$ cat config.mk
export PLATFORM = ihp-sg13g2
export DESIGN_NAME = pipe_hazard_ctrl
export DESIGN_NICKNAME = d
export VERILOG_FILES = /design/src/rtl/pipe_hazard_ctrl_pkg.sv /design/src/rtl/pipe_hazard_ctrl_scoreboard.sv /design/src/rtl/pipe_hazard_ctrl.sv
export SDC_FILE = /design/constraint.sdc
export NUM_CORES = 1
export LEC_CHECK = 0
export BUFFER_PORTS_ARGS = -buffer_cell sg13g2_buf_4
export CAP_MARGIN = 20
export CORE_ASPECT_RATIO = 1.2
export CORE_MARGIN = 18
export CORE_UTILIZATION = 40
export DETAILED_ROUTE_END_ITERATION = 8
export PLACE_DENSITY = 0.69
export RECOVER_POWER = 25
export SYNTH_ARGS = -nofsm -noshare
export SYNTH_HDL_FRONTEND = slang
export SYNTH_SLANG_ARGS = --single-unit
$ cat constraint.sdc
create_clock -name clk -period 2.15 [get_ports clk]
set_input_delay 0.645 -clock clk [delete_from_list [all_inputs] [get_ports clk]]
set_output_delay 0.645 -clock clk [all_outputs]
set_load 0.01 [all_outputs]
$ cat src/rtl/pipe_hazard_ctrl_pkg.sv
// Shared types and defaults for the pipeline hazard controller.
// A slot describes one in-flight instruction at a position after ID.
package pipe_hazard_ctrl_pkg;

    localparam int REG_AW           = 5;
    localparam int FWD_RF           = 0;
    localparam int DEPTH_DEF        = 3;
    localparam int LOAD_READY_DEF   = 3;
    localparam int FLUSH_CYCLES_DEF = 2;
    localparam int ALU_READY        = 2;

    typedef struct packed {
        logic              valid;
        logic [REG_AW-1:0] rd;
        logic              wr;
        logic              load;
    } slot_t;

    localparam slot_t SLOT_BUBBLE = '0;

endpackage

$ cat src/rtl/pipe_hazard_ctrl_scoreboard.sv
// In-flight instruction scoreboard: shifts one position per cycle and
// resolves each ID source to a forward select or a hazard.
module hazard_scoreboard
    import pipe_hazard_ctrl_pkg::*;
#(
    parameter int DEPTH      = DEPTH_DEF,
    parameter int LOAD_READY = LOAD_READY_DEF,
    parameter int FW         = $clog2(DEPTH + 1)
) (
    input  logic              clk,
    input  logic              rst,
    input  slot_t             slot_in_i,
    input  logic [REG_AW-1:0] rs1_i,
    input  logic [REG_AW-1:0] rs2_i,
    input  logic              use_rs1_i,
    input  logic              use_rs2_i,
    output logic              hazard_a_o,
    output logic              hazard_b_o,
    output logic [FW-1:0]     sel_a_o,
    output logic [FW-1:0]     sel_b_o
);

    slot_t             slot_q [1:DEPTH];
    logic [REG_AW-1:0] src;
    logic              use_src;
    int                ready;
    logic [FW-1:0]     sel [2];
    logic              haz [2];

    // NOTE: every slot is reset, not only the valid bit: this is control
    // state that must read as bubbles the instant reset is applied.
    always_ff @(posedge clk or posedge rst) begin
        if (rst) begin
            for (int p = 1; p <= DEPTH; p++) slot_q[p] <= SLOT_BUBBLE;
        end else begin
            // NOTE: non-blocking so each slot takes its neighbour's old value.
            slot_q[1] <= slot_in_i;
            for (int p = 2; p <= DEPTH; p++) slot_q[p] <= slot_q[p-1];
        end
    end

    // Oldest-to-youngest scan: the last (smallest p) match overrides.
    always_comb begin
        // NOTE: defaults first so no path leaves a variable unassigned (no latch).
        src     = '0;
        use_src = 1'b0;
        ready   = ALU_READY;
        for (int s = 0; s < 2; s++) begin
            src     = (s == 0) ? rs1_i : rs2_i;
            use_src = (s == 0) ? use_rs1_i : use_rs2_i;
            sel[s]  = FW'(FWD_RF);
            haz[s]  = 1'b0;
            for (int p = DEPTH; p >= 1; p--) begin
                if (slot_q[p].valid && slot_q[p].wr && slot_q[p].rd == src
                    && use_src && src != '0) begin
                    ready = slot_q[p].load ? LOAD_READY : ALU_READY;
                    if (p + 1 > DEPTH) begin
                        sel[s] = FW'(FWD_RF);
                        haz[s] = 1'b0;
                    end else if (p + 1 >= ready) begin
                        sel[s] = FW'(p + 1);
                        haz[s] = 1'b0;
                    end else begin
                        sel[s] = FW'(FWD_RF);
                        haz[s] = 1'b1;
                    end
                end
            end
        end
    end

    assign hazard_a_o = haz[0];
    assign hazard_b_o = haz[1];
    assign sel_a_o    = sel[0];
    assign sel_b_o    = sel[1];

endmodule

$ cat src/rtl/pipe_hazard_ctrl.sv
// Pipeline hazard controller: load-use stall, redirect flush window,
// registered EX forward selects and a saturating stall counter.
module pipe_hazard_ctrl
    import pipe_hazard_ctrl_pkg::*;
#(
    parameter int DEPTH        = DEPTH_DEF,
    parameter int LOAD_READY   = LOAD_READY_DEF,
    parameter int FLUSH_CYCLES = FLUSH_CYCLES_DEF,
    parameter int FW           = $clog2(DEPTH + 1)
) (
    input  logic              clk,
    input  logic              rst,
    input  logic              id_valid,
    input  logic [REG_AW-1:0] id_rs1,
    input  logic [REG_AW-1:0] id_rs2,
    input  logic              id_use_rs1,
    input  logic              id_use_rs2,
    input  logic [REG_AW-1:0] id_rd,
    input  logic              id_regwrite,
    input  logic              id_is_load,
    input  logic              ex_redirect,
    output logic              stall,
    output logic              kill,
    output logic              flush_ifid,
    output logic              ex_valid,
    output logic [FW-1:0]     ex_fwd_a,
    output logic [FW-1:0]     ex_fwd_b,
    output logic [31:0]       stall_count
);

    logic [2:0]    flush_cnt_q, flush_cnt_d;
    logic [31:0]   stall_count_q, stall_count_d;
    logic          ex_valid_q, ex_valid_d;
    logic [FW-1:0] ex_fwd_a_q, ex_fwd_a_d;
    logic [FW-1:0] ex_fwd_b_q, ex_fwd_b_d;
    logic          issue;
    logic          haz_a, haz_b;
    logic [FW-1:0] sel_a, sel_b;
    slot_t         slot_in;

    hazard_scoreboard #(
        .DEPTH      (DEPTH),
        .LOAD_READY (LOAD_READY),
        .FW         (FW)
    ) u_scoreboard (
        .clk        (clk),
        .rst        (rst),
        .slot_in_i  (slot_in),
        .rs1_i      (id_rs1),
        .rs2_i      (id_rs2),
        .use_rs1_i  (id_use_rs1),
        .use_rs2_i  (id_use_rs2),
        .hazard_a_o (haz_a),
        .hazard_b_o (haz_b),
        .sel_a_o    (sel_a),
        .sel_b_o    (sel_b)
    );

    // A redirect or open flush window outranks any data hazard.
    assign flush_ifid = ex_redirect;
    assign stall      = id_valid && !ex_redirect && (flush_cnt_q == '0) && (haz_a || haz_b);
    assign kill       = stall || ex_redirect || (flush_cnt_q != '0);
    assign issue      = id_valid && !kill;

    always_comb begin
        slot_in = SLOT_BUBBLE;
        if (issue) begin
            slot_in = '{valid: 1'b1, rd: id_rd,
                        wr: id_regwrite && (id_rd != '0), load: id_is_load};
        end

        if (ex_redirect)             flush_cnt_d = 3'(FLUSH_CYCLES - 1);
        else if (flush_cnt_q != '0)  flush_cnt_d = flush_cnt_q - 3'd1;
        else                         flush_cnt_d = flush_cnt_q;

        stall_count_d = stall_count_q;
        if (stall && stall_count_q != '1) stall_count_d = stall_count_q + 32'd1;

        ex_valid_d = issue;
        ex_fwd_a_d = issue ? sel_a : FW'(FWD_RF);
        ex_fwd_b_d = issue ? sel_b : FW'(FWD_RF);
    end

    always_ff @(posedge clk or posedge rst) begin
        if (rst) begin
            flush_cnt_q   <= '0;
            stall_count_q <= '0;
            ex_valid_q    <= 1'b0;
            ex_fwd_a_q    <= '0;
            ex_fwd_b_q    <= '0;
        end else begin
            flush_cnt_q   <= flush_cnt_d;
            stall_count_q <= stall_count_d;
            ex_valid_q    <= ex_valid_d;
            ex_fwd_a_q    <= ex_fwd_a_d;
            ex_fwd_b_q    <= ex_fwd_b_d;
        end
    end

    assign ex_valid    = ex_valid_q;
    assign ex_fwd_a    = ex_fwd_a_q;
    assign ex_fwd_b    = ex_fwd_b_q;
    assign stall_count = stall_count_q;

endmodule

Word-level counts from Yosys, hierarchy flattened
Index checks and enable logic that the tools add are counted.
- $add $sub $neg: 2
- order comparisons: 2
- equal/unequal tests: 5
- mux-type cells: 19
- reduce and logical (&&, ||, !) cells: 31
- operator list (kind ; number):
    greater-or-equal comparator 3 x 32 -> 1 bit, first input constant ; 2
    adder 32 x 1 -> 32 bit, second input constant ; 1
    != test 32 bit, second input constant ; 1
    == test 5 bit ; 4
    logical AND 1 bit ; 20
    2-to-1 mux 2 bit ; 8
    nonzero test 5 bit ; 3
    2-to-1 mux 1 bit ; 8
    2-to-1 mux 8 bit ; 1
    2-to-1 mux 3 bit ; 2
    logical NOT 3 bit ; 1
    logical OR 1 bit ; 3
    nonzero test 3 bit ; 1
    subtractor 3 x 1 -> 3 bit, second input constant ; 1
    logical NOT 1 bit ; 2
    nonzero test 2 bit ; 1
- bits in registers: 56
- word-level logic and storage cells: 72

Logic depth before layout (Yosys ltp)
Gate-level depths: netlist of run 1.
- depth in word-level cells: 13
- depth in mapped cells: 8
- depth with buffers taken out: 7

Hierarchy
Synthesis of run 1 repeated with hierarchy kept, for this count alone.
- cells, all modules: 245
- area, all modules: 4761.0 µm²
- by module, submodules not included (module ; instances ; cells each ; area an instance (µm²)):
    pipe_hazard_ctrl ; 1 ; 188 ; 3478.2
    hazard_scoreboard ; 1 ; 57 ; 1282.8

Worst setup path after synthesis of run 1
No wires, ideal clock.
- path type: input port to output port
- start: input port id_rs1[1]
- end: output port kill
- data arrival time: 1.497 ns
- data required time: 1.505 ns
- slack: 0.008 ns
- stages: 7
- path buffers: 2
- cell sequence: nor4_1 a221oi_1 a22oi_1 or2_1 buf_2 buf_8 nand2_1
- word-level cells in the longest chain between the ends: 10
- elaborated cells on any way between the ends: 15
- those cells by class: eq/ne: 2; mux: 2; reduce/logical: 11
- ends and longest elaborated chain (element ; RTL line ; source):
    start: declaration ; pipe_hazard_ctrl.sv:14 ; input logic [REG_AW-1:0] id_rs1,
    == test 5 bit ; pipe_hazard_ctrl_scoreboard.sv:54 ; if (slot_q[p].valid && slot_q[p].wr && slot_q[p].rd == src
    logical AND 1 bit ; pipe_hazard_ctrl_scoreboard.sv:54 ;
    logical AND 1 bit (2 in series) ; pipe_hazard_ctrl_scoreboard.sv:55 ; && use_src && src != '0) begin
    2-to-1 mux 1 bit ; pipe_hazard_ctrl_scoreboard.sv:54 ;
    2-to-1 mux 1 bit (*) ; pipe_hazard_ctrl_scoreboard.sv:54 ;
    logical OR 1 bit (*) ; pipe_hazard_ctrl.sv:61 ; assign stall = id_valid && !ex_redirect && (flush_cnt_q == '0) && (haz_a || haz_b);
    logical AND 1 bit (*) ; pipe_hazard_ctrl.sv:61 ;
    logical OR 1 bit (*) (2 in series) ; pipe_hazard_ctrl.sv:62 ; assign kill = stall || ex_redirect || (flush_cnt_q != '0);
    end: declaration ; pipe_hazard_ctrl.sv:23 ; output logic kill,
Every way passes the cells marked *; elsewhere a longest branch is shown, timed or not.

Final worst setup path of run 1
Same ends and word-level chain as after synthesis.

==> results of run 1 <==
==> metrics by stage <==
step           setup slack [ns]  TNS, ns  hold WS (ns)
2_1_floorplan           0.00844        0         0.211
3_3_place_gp            -0.0543  -0.0692         0.224
3_5_place_dp            -0.0782   -0.171         0.229
4_1_cts                 0.00619        0         0.246
5_1_grt                 -0.0615   -0.129         0.251
6_report                 0.0385        0         0.243
==> layout by cell type, fill, tap and decap left out, types with 6 or more instances in the layout <==
cell type / synthesis / routed
and2_1: 12 / 12
nor4_1: 14 / 12
inv_1: 15 / 16
xor2_1: 23 / 23
buf_4: 2 / 67
nor3_2: 8 / 8
nand2_1: 18 / 17
nand4_1: 15 / 15
nand3_1: 13 / 13
dfrbpq_1: 54 / 54
buf_1: 2 / 29
xnor2_1: 27 / 27
nor4_2: 4 / 6
==> synth_stat cells (all sizes together) <==
cell type	count
a21oi	1
a21o	4
nand4	15
nand2b	3
nand3	13
and4	3
nor2b	1
inv	15
xor2	23
dfrbpq	54
a22oi	1
or2	4
buf	7
xnor2	27
nand2	18
mux2	1
a221oi	2
and2	12
o21ai	1
nor4	18
and3	5
nor3	13
nor2	6
==> layout make-up <==
class	instances	area, µm²	area share (%)
clock buffers	9	131	2.12
clock inverters	2	10.9	0.176
flip-flops and latches	54	2650	42.8
inverters	15	83.5	1.35
multi-input cells	171	2040	33.0
repair buffers	97	1260	20.5
==> repair_timing <==
| item | CTS | global route |
|---|---|---|
| hold buffers | 0 | 0 |
| endpoints found under the setup margin | 2 | 13 |
| pin swaps | 4 | 5 |
| resized for setup | 4 | 13 |
| setup buffers | 6 | 3 |
==> flip-flops by register name (all words and copies together) (netlist names) <==
signal	count
ex_fwd_a	2
ex_fwd_b	2
ex_valid	1
u_scoreboard.slot_q	14
stall_count	32
flush_cnt_q	3
==> how the worst min path moves through the flow <==
stage          depth (start not counted)                      end                     from  slack [ns]
5_1_grt                                0  u_scoreboard.slot_q[12]  u_scoreboard.slot_q[20]        0.25
4_1_cts                                0  u_scoreboard.slot_q[12]  u_scoreboard.slot_q[20]        0.25
6_report                               0  u_scoreboard.slot_q[13]  u_scoreboard.slot_q[21]        0.24
3_5_place_dp                           0   u_scoreboard.slot_q[9]  u_scoreboard.slot_q[17]        0.23
3_3_place_gp                           0   u_scoreboard.slot_q[9]  u_scoreboard.slot_q[17]        0.22
2_1_floorplan                          0   u_scoreboard.slot_q[9]  u_scoreboard.slot_q[17]        0.21
==> layer usage <==
layer / vias to the layer above / GRT usage [%] / routed length (µm)
Metal5: - / 0 / 0
Metal4: 0 / 0 / 52
Metal3: 18 / 8.48 / 3460
Metal2: 865 / 16.1 / 5250
Metal1: 1104 / - / -
==> cell families after synthesis <==
logic type,after synthesis,synth area share (%)
xor gates and xnor gates,50,15.0
and+or+nand+nor,111,24.0
DFF,54,54.6
muxes,1,0.375
buffers and inverters,22,3.75
AOI/OAI and AO/OA,9,2.25
==> where the power goes <==
group / switching, mW / total (mW) / internal [mW]
clock: 0.202 / 0.360 / 0.157
combinational: 0.0393 / 0.0871 / 0.0478
sequential: 0.00491 / 1.35 / 1.35
total: 0.246 / 1.80 / 1.55
==> impl_metrics.py, run 1 <==
metrics = {
    "status": {
        "outcome": "complete, no violations",
    },
    "drt": {
        "avgRoutedWirePerCell_um": 25.2,
        "dr.pass1.iters": 4,
        "final_antenna_net_count": 0,
        "drtIter0Drc": 106,
        "routed_wl_mm": 8.77,
        "vias": 1987,
        "drc": 0,
        "via_per_inst": 5.71,
    },
    "global_route": {
        "grt_max_degree": 9,
        "grt.total_usage_pct": 5.95,
        "grt_pass1_vias": 2178,
        "grt-ovfl-total": 0,
        "grt_pass1_wl_mm": 14.3,
        "antenna_found_initial": 0,
    },
    "placement": {
        "place_area_mm2": 0.00585,
        "place_congestion": 0.544,
        "io_buffer_count": 62,
        "hpwl_mm": 7.09,
        "placed_cells": 330,
    },
    "clocking": {
        "path_clk_slew_ns": 0.05,
        "cts.sinks": 54,
        "tritoncts": "built",
        "cts.path.max_buffers": 2,
        "numCtsBuffers": 9,
        "clock_latency_ns": 0.23,
        "root_buffer": "buf_4",
        "cts-htree-levels": 3,
    },
    "sta": {
        "tightest_slew_ns": 0.360,
        "fin_skew_ns": 0.00624,
        "slew_viol_final": 0,
        "final_hold_viol_count": 0,
        "rsz0062_at_grt": "yes",
        "fin_crit_ns": 2.11,
        "final.period_utilization_pct": 98.2,
        "fmax_mhz": 474,
        "relSlewSlack_pct": 85.6,
        "setup_viol": 0,
        "drv_fanout": 0,
    },
    "critical_path": {
        "r2r-end": "stall_count[19]",
        "regToRegStartpoint": "u_scoreboard.slot_q[20]",
        "rr_worst_depth": 14,
        "cp.depth": 7,
        "critical_path.startpoint": "id_rs1[1]",
        "worst-path-max-fanout": 4,
        "cp_top_family": "simple AND/OR/NAND/NOR gates",
        "critical_path_arrival_ns": 1.47,
        "critPathLaunchType": "input port",
        "setup.worst_path.class": "input port to primary output",
        "rrSetupSlack_ns": 0.36,
        "cp_slowest_stage_delay_ns": 0.16,
        "end_kind": "primary output",
        "slowest_stage": "a22oi_1",
        "crit_path_frequent_cell": "buf_4",
        "crit_required_ns": 1.50,
        "path_cells": "buf_4, nor4_2, a221oi_1, a22oi_1, or2_1, nand2_2, buf_4",
        "crit_buf_inv": 2,
        "endpoint": "kill",
    },
    "cells_and_area": {
        "synthToLayoutAreaGrowth_pct": 27.5,
        "antenna_cells": 0,
        "nets": 371,
        "stdcell_area_mm2": 0.00618,
        "fillers": 663,
        "final-instance-count-excl-fill": 348,
        "drive_above_1_share_pct": 26.7,
        "final_util_pct": 52.8,
    },
    "floorplan": {
        "pin_count": 63,
        "die_h_um": 157,
        "dieArea_mm2": 0.0214,
        "core_area_mm2": 0.0117,
        "rows": 31,
        "die_x_um": 136,
        "nWellTaps": 0,
        "start_util_pct": 41.4,
    },
    "synth": {
        "synth_cells": 247,
        "synth_area_leader_cell": "dfrbpq_1",
        "synth_cell_types": 29,
        "ys.warnings.count": 1,
        "syn_nets": 270,
        "ys_ff_latch": 54,
        "synth.area.top_cells": "dfrbpq_1 (55%), xnor2_1 (8.1%), xor2_1 (6.9%), nand4_1 (3.4%), nor4_1 (3.1%)",
        "yosysSeqAreaShare_pct": 54.6,
        "postSynthAreaPerCell_um2": 19.6,
        "syn-cell-area_mm2": 0.00484,
        "synth_top_area_share_pct": 54.6,
    },
    "flow_run": {
        "max_cap_violations": 0,
    },
    "power": {
        "power.total_mw": 1.80,
        "peakVddDrop_mv": 2.67,
        "cellPowerDensity_mw_per_mm2": 291,
        "p_leak_nw": 381,
    },
    "worst_hold_path": {
        "holdCritPathClass": "flip-flop to flip-flop",
    },
}
No activity file was read; power rests on OpenSTA's default activity.
==> run 2, diff against run 1 <==
--- a/config.mk
+++ b/config.mk
@@ -8,7 +8,6 @@
 export BUFFER_PORTS_ARGS = -buffer_cell sg13g2_buf_4
 export CAP_MARGIN = 20
 export CORE_ASPECT_RATIO = 1.2
-export CORE_MARGIN = 18
 export CORE_UTILIZATION = 40
 export DETAILED_ROUTE_END_ITERATION = 8
 export PLACE_DENSITY = 0.69
==> run 2 against run 1 <==
Net effect: die area is 1.4% lower; clock skew is 0.0016 ns lower; sequential power about the same; sequential share of layout area shrank 0.16 points; largest cell class unchanged.
==> impl_metrics.py, run 2 (synthesized netlist as in run 1, its figures left out) <==
metrics = {
    "status": {
        "outcome": "complete, no violations",
    },
    "floorplan": {
        "rows": 31,
        "die_h_um": 156,
        "pin_count": 63,
        "dieArea_mm2": 0.0211,
        "die_x_um": 135,
        "core_area_mm2": 0.0117,
        "start_util_pct": 41.4,
        "nWellTaps": 0,
    },
    "cells_and_area": {
        "final_cell_mix": "buf_4 (63), dfrbpq_1 (54), xnor2_1 (27), xor2_1 (23), buf_1 (22)",
        "synthToLayoutAreaGrowth_pct": 28.0,
        "final_common_cell": "buf_4",
        "antenna_cells": 0,
        "fillers": 656,
        "stdcell_area_mm2": 0.00620,
        "nets": 367,
        "drive_above_1_share_pct": 28.2,
        "final-instance-count-excl-fill": 344,
        "largest_reg_flops": 32,
    },
    "placement": {
        "hpwl_mm": 7.03,
        "io_buffer_count": 62,
        "placed_cells": 329,
        "post-place-ws_ns": -0.0623,
        "place_congestion": 0.543,
        "place_area_mm2": 0.00586,
    },
    "drt": {
        "via_per_inst": 5.91,
        "wl_metal4_um": 171,
        "vias": 2034,
        "routed_wl_mm": 8.86,
        "drc": 0,
        "wl_metal2_mm": 5.27,
        "dr_wl_metal3_mm": 3.43,
        "drtIter0Drc": 138,
        "final_antenna_net_count": 0,
        "avgRoutedWirePerCell_um": 25.8,
        "dr.pass1.iters": 4,
    },
    "critical_path": {
        "path_cells": "buf_16, nor4_2, a221oi_1, a22oi_1, or2_1, nand2_2, buf_8",
        "worst-path-max-fanout": 3,
        "setup.worst_path.class": "input port to primary output",
        "endpoint": "kill",
        "rr_worst_depth": 7,
        "regToRegStartpoint": "stall_count[16]",
        "end_kind": "primary output",
        "cp.depth": 7,
        "r2r-end": "stall_count[3]",
        "critical_path_arrival_ns": 1.48,
        "critPathLaunchType": "input port",
        "crit_buf_inv": 2,
        "cp_slowest_stage_delay_ns": 0.17,
        "cp_top_family": "simple AND/OR/NAND/NOR gates",
        "critical_path.startpoint": "id_rs1[0]",
        "slowest_stage": "nor4_2",
        "rrSetupSlack_ns": 0.36,
        "crit_required_ns": 1.50,
    },
    "sta": {
        "fmax_mhz": 470,
        "tightest_slew_ns": 0.350,
        "relSlewSlack_pct": 86.0,
        "setup_ws_ns": 0.0206,
        "setup_viol": 0,
        "fin_skew_ns": 0.00467,
        "setup-tns-final_ns": 0,
        "slew_viol_final": 0,
        "rsz0062_at_grt": "yes",
        "final.period_utilization_pct": 99.0,
        "final_hold_viol_count": 0,
        "drv_fanout": 0,
        "fin_crit_ns": 2.13,
    },
    "clocking": {
        "root_buffer": "buf_4",
        "tritoncts": "built",
        "cts.sinks": 54,
        "clock_latency_ns": 0.23,
        "cts_hold_buf": 0,
        "cts.path.max_buffers": 2,
        "numCtsBuffers": 9,
        "cts-htree-levels": 3,
        "path_clk_slew_ns": 0.05,
    },
    "power": {
        "power.share.combinational_pct": 5.3,
        "clkPwrFrac_pct": 19.8,
        "peakVddDrop_mv": 3.34,
        "internal-power_mw": 1.56,
        "p_leak_nw": 381,
        "seq_power_share_pct": 74.9,
        "p_switching_mw": 0.247,
        "cellPowerDensity_mw_per_mm2": 292,
        "swShare_pct": 13.6,
    },
    "global_route": {
        "grt-ovfl-total": 0,
        "grt_max_degree": 9,
        "grt_pass1_vias": 2118,
        "grt.total_usage_pct": 6.13,
        "grt_pass1_wl_mm": 14.3,
        "antenna_found_initial": 0,
    },
    "worst_hold_path": {
        "holdCritPathClass": "flip-flop to flip-flop",
        "min_from": "u_scoreboard.slot_q[20]",
    },
    "flow_run": {
        "max_cap_violations": 0,
    },
}
## run 2: stage by stage
stage | utilization [%] | total power, mW | hold slack (ns)
after floorplan | - | 1.41 | 0.211
after global placement | 50.0 | 1.45 | 0.231
after detailed placement | 50.0 | 1.45 | 0.234
after CTS | 51.6 | 1.81 | 0.242
after global routing | 53.0 | 1.87 | 0.254
final | 53.0 | 1.81 | 0.242
## run 2: cell type report
type	instances	area, µm²	share of cell area [%]
Clock buffer	9	131	2.11
Clock inverter	2	10.9	0.176
Inverter	15	83.5	1.35
Multi-Input combinational cell	171	2050	33.1
Sequential cell	54	2650	42.7
Timing Repair Buffer	93	1280	20.6
## run 2: worst min path at each step
stage	endpoint	slack [ns]	depth (start not counted)
5_1_grt	u_scoreboard.slot_q[9]	0.25	0
3_3_place_gp	u_scoreboard.slot_q[9]	0.23	0
4_1_cts	u_scoreboard.slot_q[9]	0.24	0
6_report	u_scoreboard.slot_q[12]	0.24	0
2_1_floorplan	u_scoreboard.slot_q[9]	0.21	0
3_5_place_dp	u_scoreboard.slot_q[9]	0.23	0
## run 2: timing repair
action | CTS | global route
setup buffers | 2 | 2
endpoints found under the hold margin | 0 | 0
endpoints found under the setup margin | 2 | 2
gates resized for setup | 2 | 18
pin swaps | 2 | 7
gates cloned | 0 | 0
## run 2: per-layer routing
metal / track usage [%] / part of all wire [%] / vias up
Metal5: 0 / 0 / -
Metal4: 0 / 1.9 / 0
Metal3: 8.25 / 39 / 30
Metal2: 17.2 / 59 / 910
Metal1: - / - / 1094
## run 2: power by group through the flow
stage | Clock (mW) | Sequential (mW) | Combinational (mW)
after floorplan | 0 | 1.37 | 0.0333
after global routing | 0.410 | 1.35 | 0.104
after CTS | 0.371 | 1.35 | 0.0837
final | 0.358 | 1.35 | 0.0967
after detailed placement | 0 | 1.37 | 0.0819
after global placement | 0 | 1.37 | 0.0803
==> run 3, diff against run 2 <==
--- a/config.mk
+++ b/config.mk
@@ -10,8 +10,9 @@
 export CORE_ASPECT_RATIO = 1.2
 export CORE_UTILIZATION = 40
 export DETAILED_ROUTE_END_ITERATION = 8
-export PLACE_DENSITY = 0.69
+export PLACE_DENSITY = 0.67
 export RECOVER_POWER = 25
 export SYNTH_ARGS = -nofsm -noshare
 export SYNTH_HDL_FRONTEND = slang
+export SYNTH_HIERARCHICAL = 1
 export SYNTH_SLANG_ARGS = --single-unit
==> constraint.sdc (replaced) <==
create_clock -name clk -period 2.2 [get_ports clk]
set_input_delay 0.66 -clock clk [delete_from_list [all_inputs] [get_ports clk]]
set_output_delay 0.66 -clock clk [all_outputs]
set_load 0.01 [all_outputs]
==> run 3 against run 2 <==
Net effect: the flow now finishes with violations (setup timing); clock skew up 0.0020 ns; utilization decreased by 0.86 points; total power decreased by 1.4%; largest cell class unchanged; largest power group unchanged.
==> impl_metrics.py, run 3 <==
metrics = {
    "drt": {
        "dr.pass1.iters": 4,
        "drc": 0,
        "final_antenna_net_count": 0,
        "via_per_inst": 5.83,
        "routed_wl_mm": 8.36,
        "drtIter0Drc": 83,
        "vias": 2001,
        "avgRoutedWirePerCell_um": 24.4,
    },
    "worst_hold_path": {
        "holdCritPathClass": "flip-flop to flip-flop",
    },
    "cells_and_area": {
        "synthToLayoutAreaGrowth_pct": 26.9,
        "final_util_pct": 52.1,
        "regArea_mm2": 0.00269,
        "drive_above_1_share_pct": 22.7,
        "final_common_cell": "buf_4",
        "antenna_cells": 0,
        "fillers": 633,
        "largest_reg_flops": 32,
        "multiInputGateArea_mm2": 0.00192,
        "final_cell_mix": "buf_4 (65), dfrbpq_1 (55), buf_1 (33), xnor2_1 (28)",
        "nets": 367,
    },
    "sta": {
        "fin_hold_ws_ns": 0.219,
        "rsz0062_at_grt": "yes",
        "tightest_slew_ns": 0.393,
        "fin_skew_ns": 0.00664,
        "fin_crit_ns": 2.28,
        "drv_fanout": 0,
        "setup_viol": 2,
        "relSlewSlack_pct": 84.3,
        "setup_ws_ns": -0.0770,
        "final_hold_viol_count": 0,
        "fmax_mhz": 439,
        "slew_viol_final": 0,
        "final.period_utilization_pct": 104,
    },
    "floorplan": {
        "pin_count": 63,
        "nWellTaps": 0,
        "die_h_um": 155,
        "die_x_um": 135,
        "core_area_mm2": 0.0116,
        "start_util_pct": 41.1,
        "dieArea_mm2": 0.0208,
        "rows": 31,
    },
    "synth": {
        "syn-cell-area_mm2": 0.00476,
        "synth.top_cells.by_count": "dfrbpq_1 (55), xnor2_1 (28), and2_1 (15), nand4_1 (15), nor3_1 (14)",
        "synth_top_area_share_pct": 56.6,
        "ys.warnings.count": 4,
        "synth_cell_types": 28,
        "synthFlopType": "dfrbpq_1",
        "synth_cells": 245,
        "synthMostInstantiatedCell": "dfrbpq_1",
        "postSynthAreaPerCell_um2": 19.4,
        "yosysSeqAreaShare_pct": 56.6,
        "syn_nets": 268,
        "ys_ff_latch": 55,
        "synth_area_leader_cell": "dfrbpq_1",
        "synth.area.top_cells": "dfrbpq_1 (57%), xnor2_1 (8.5%), xor2_1 (3.7%), nand4_1 (3.4%), and2_1 (2.9%)",
    },
    "global_route": {
        "grt_pass1_wl_mm": 13.6,
        "grt_max_degree": 9,
        "antenna_found_initial": 0,
        "grt-ovfl-total": 0,
        "grt.total_usage_pct": 5.88,
        "grt_pass1_vias": 2121,
    },
    "power": {
        "cellPowerDensity_mw_per_mm2": 295,
        "p_leak_nw": 386,
        "peakVddDrop_mv": 3.00,
    },
    "critical_path": {
        "rr_worst_depth": 10,
        "critPathLaunchType": "input port",
        "setup.worst_path.class": "input port to primary output",
        "critical_path_arrival_ns": 1.62,
        "r2r-end": "stall_count[27]",
        "end_kind": "primary output",
        "crit_required_ns": 1.54,
        "regToRegStartpoint": "u_scoreboard/slot_q[22]",
        "rrSetupSlack_ns": 0.36,
        "critical_path.startpoint": "id_rs1[2]",
        "worst-path-max-fanout": 3,
        "endpoint": "stall",
    },
    "clocking": {
        "clock_latency_ns": 0.24,
        "numCtsBuffers": 9,
        "cts_hold_buf": 0,
        "cts-htree-levels": 3,
        "root_buffer": "buf_4",
        "tritoncts": "built",
        "cts.sinks": 55,
        "cts.path.max_buffers": 2,
        "cts_setup_buffers": 0,
        "path_clk_slew_ns": 0.05,
    },
    "placement": {
        "post-place-ws_ns": -0.146,
        "place_congestion": 0.526,
        "hpwl_mm": 6.68,
        "io_buffer_count": 62,
    },
    "status": {
        "outcome": "finished, violations left",
        "violations": "setup timing",
    },
    "flow_run": {
        "max_cap_violations": 0,
    },
}
run 3: cell count changes in the layout (fill, tap and decap cells not counted), sizes merged, moves of 5 or more:
| cell | delta |
|---|---|
| mux2 | +5 |
| or4 | +5 |
| nor4 | -9 |
| nand2 | -6 |
| xor2 | -11 |
| o21ai | +7 |
run 3: cells by family after synthesis:
| logic type | share of synthesized area (%) |
|---|---|
| simple gates | 23.1 |
| flops | 56.6 |
| buf+inv | 3.09 |
| xor+xnor | 12.2 |
| compound gates | 2.74 |
| mux | 2.29 |
run 3: how the worst min path moves through the flow:
stage | start | end | slack [ns] | depth (start not counted)
after floorplan | u_scoreboard/slot_q[17] | u_scoreboard/slot_q[9] | 0.20 | 0
after global placement | u_scoreboard/slot_q[17] | u_scoreboard/slot_q[9] | 0.20 | 0
after detailed placement | u_scoreboard/slot_q[23] | u_scoreboard/slot_q[15] | 0.21 | 0
after CTS | u_scoreboard/slot_q[17] | u_scoreboard/slot_q[9] | 0.22 | 0
after global routing | u_scoreboard/slot_q[17] | u_scoreboard/slot_q[9] | 0.23 | 0
final | u_scoreboard/slot_q[17] | u_scoreboard/slot_q[9] | 0.22 | 0
run 3: final cells by class:
class / count / area share, %
clock buffer: 9 / 2.16
clock inverter: 1 / 0.0901
inverter: 14 / 1.35
multi-input combinational: 169 / 31.8
sequential: 55 / 44.6
timing repair buffer: 95 / 20.0
run 3: repair_timing:
| action | CTS | global route |
|---|---|---|
| resized for setup | 4 | 2 |
| pin swaps | 2 | 3 |
| setup endpoints to repair | 2 | 3 |
run 3: worst max-delay path: stages:
cell	delay [ns]
buf_16	0.06
or4_1	0.20
o21ai_1	0.16
nor4_2	0.09
and2_1	0.09
o21ai_1	0.11
or2_1	0.13
inv_4	0.04
buf_8	0.07
run 3: metal layers:
metal / vias to the layer above / routed length (µm) / track usage [%]
Metal2: 894 / 5050 / 16.4
Metal1: 1088 / - / -
Metal4: 2 / 54 / 0
Metal5: - / 15 / 0
Metal3: 17 / 3240 / 8.03
run 3: metrics by stage:
| step | instances | setup TNS [ns] | power (mW) | area [µm²] |
|---|---|---|---|---|
| 2_1_floorplan | 245 | 0 | 1.39 | 4770 |
| 3_3_place_gp | 333 | -1.30 | 1.44 | 5840 |
| 3_5_place_dp | 333 | -1.28 | 1.44 | 5840 |
| 4_1_cts | 343 | -0.107 | 1.79 | 6020 |
| 5_1_grt | 343 | -0.281 | 1.83 | 6040 |
| 6_report | 343 | -0.0875 | 1.78 | 6040 |
run 3: where the power goes:
group	total, mW	internal, mW	switching, mW
logic	0.0781	0.0433	0.0348
clock network	0.358	0.152	0.206
registers	1.35	1.34	0.00411
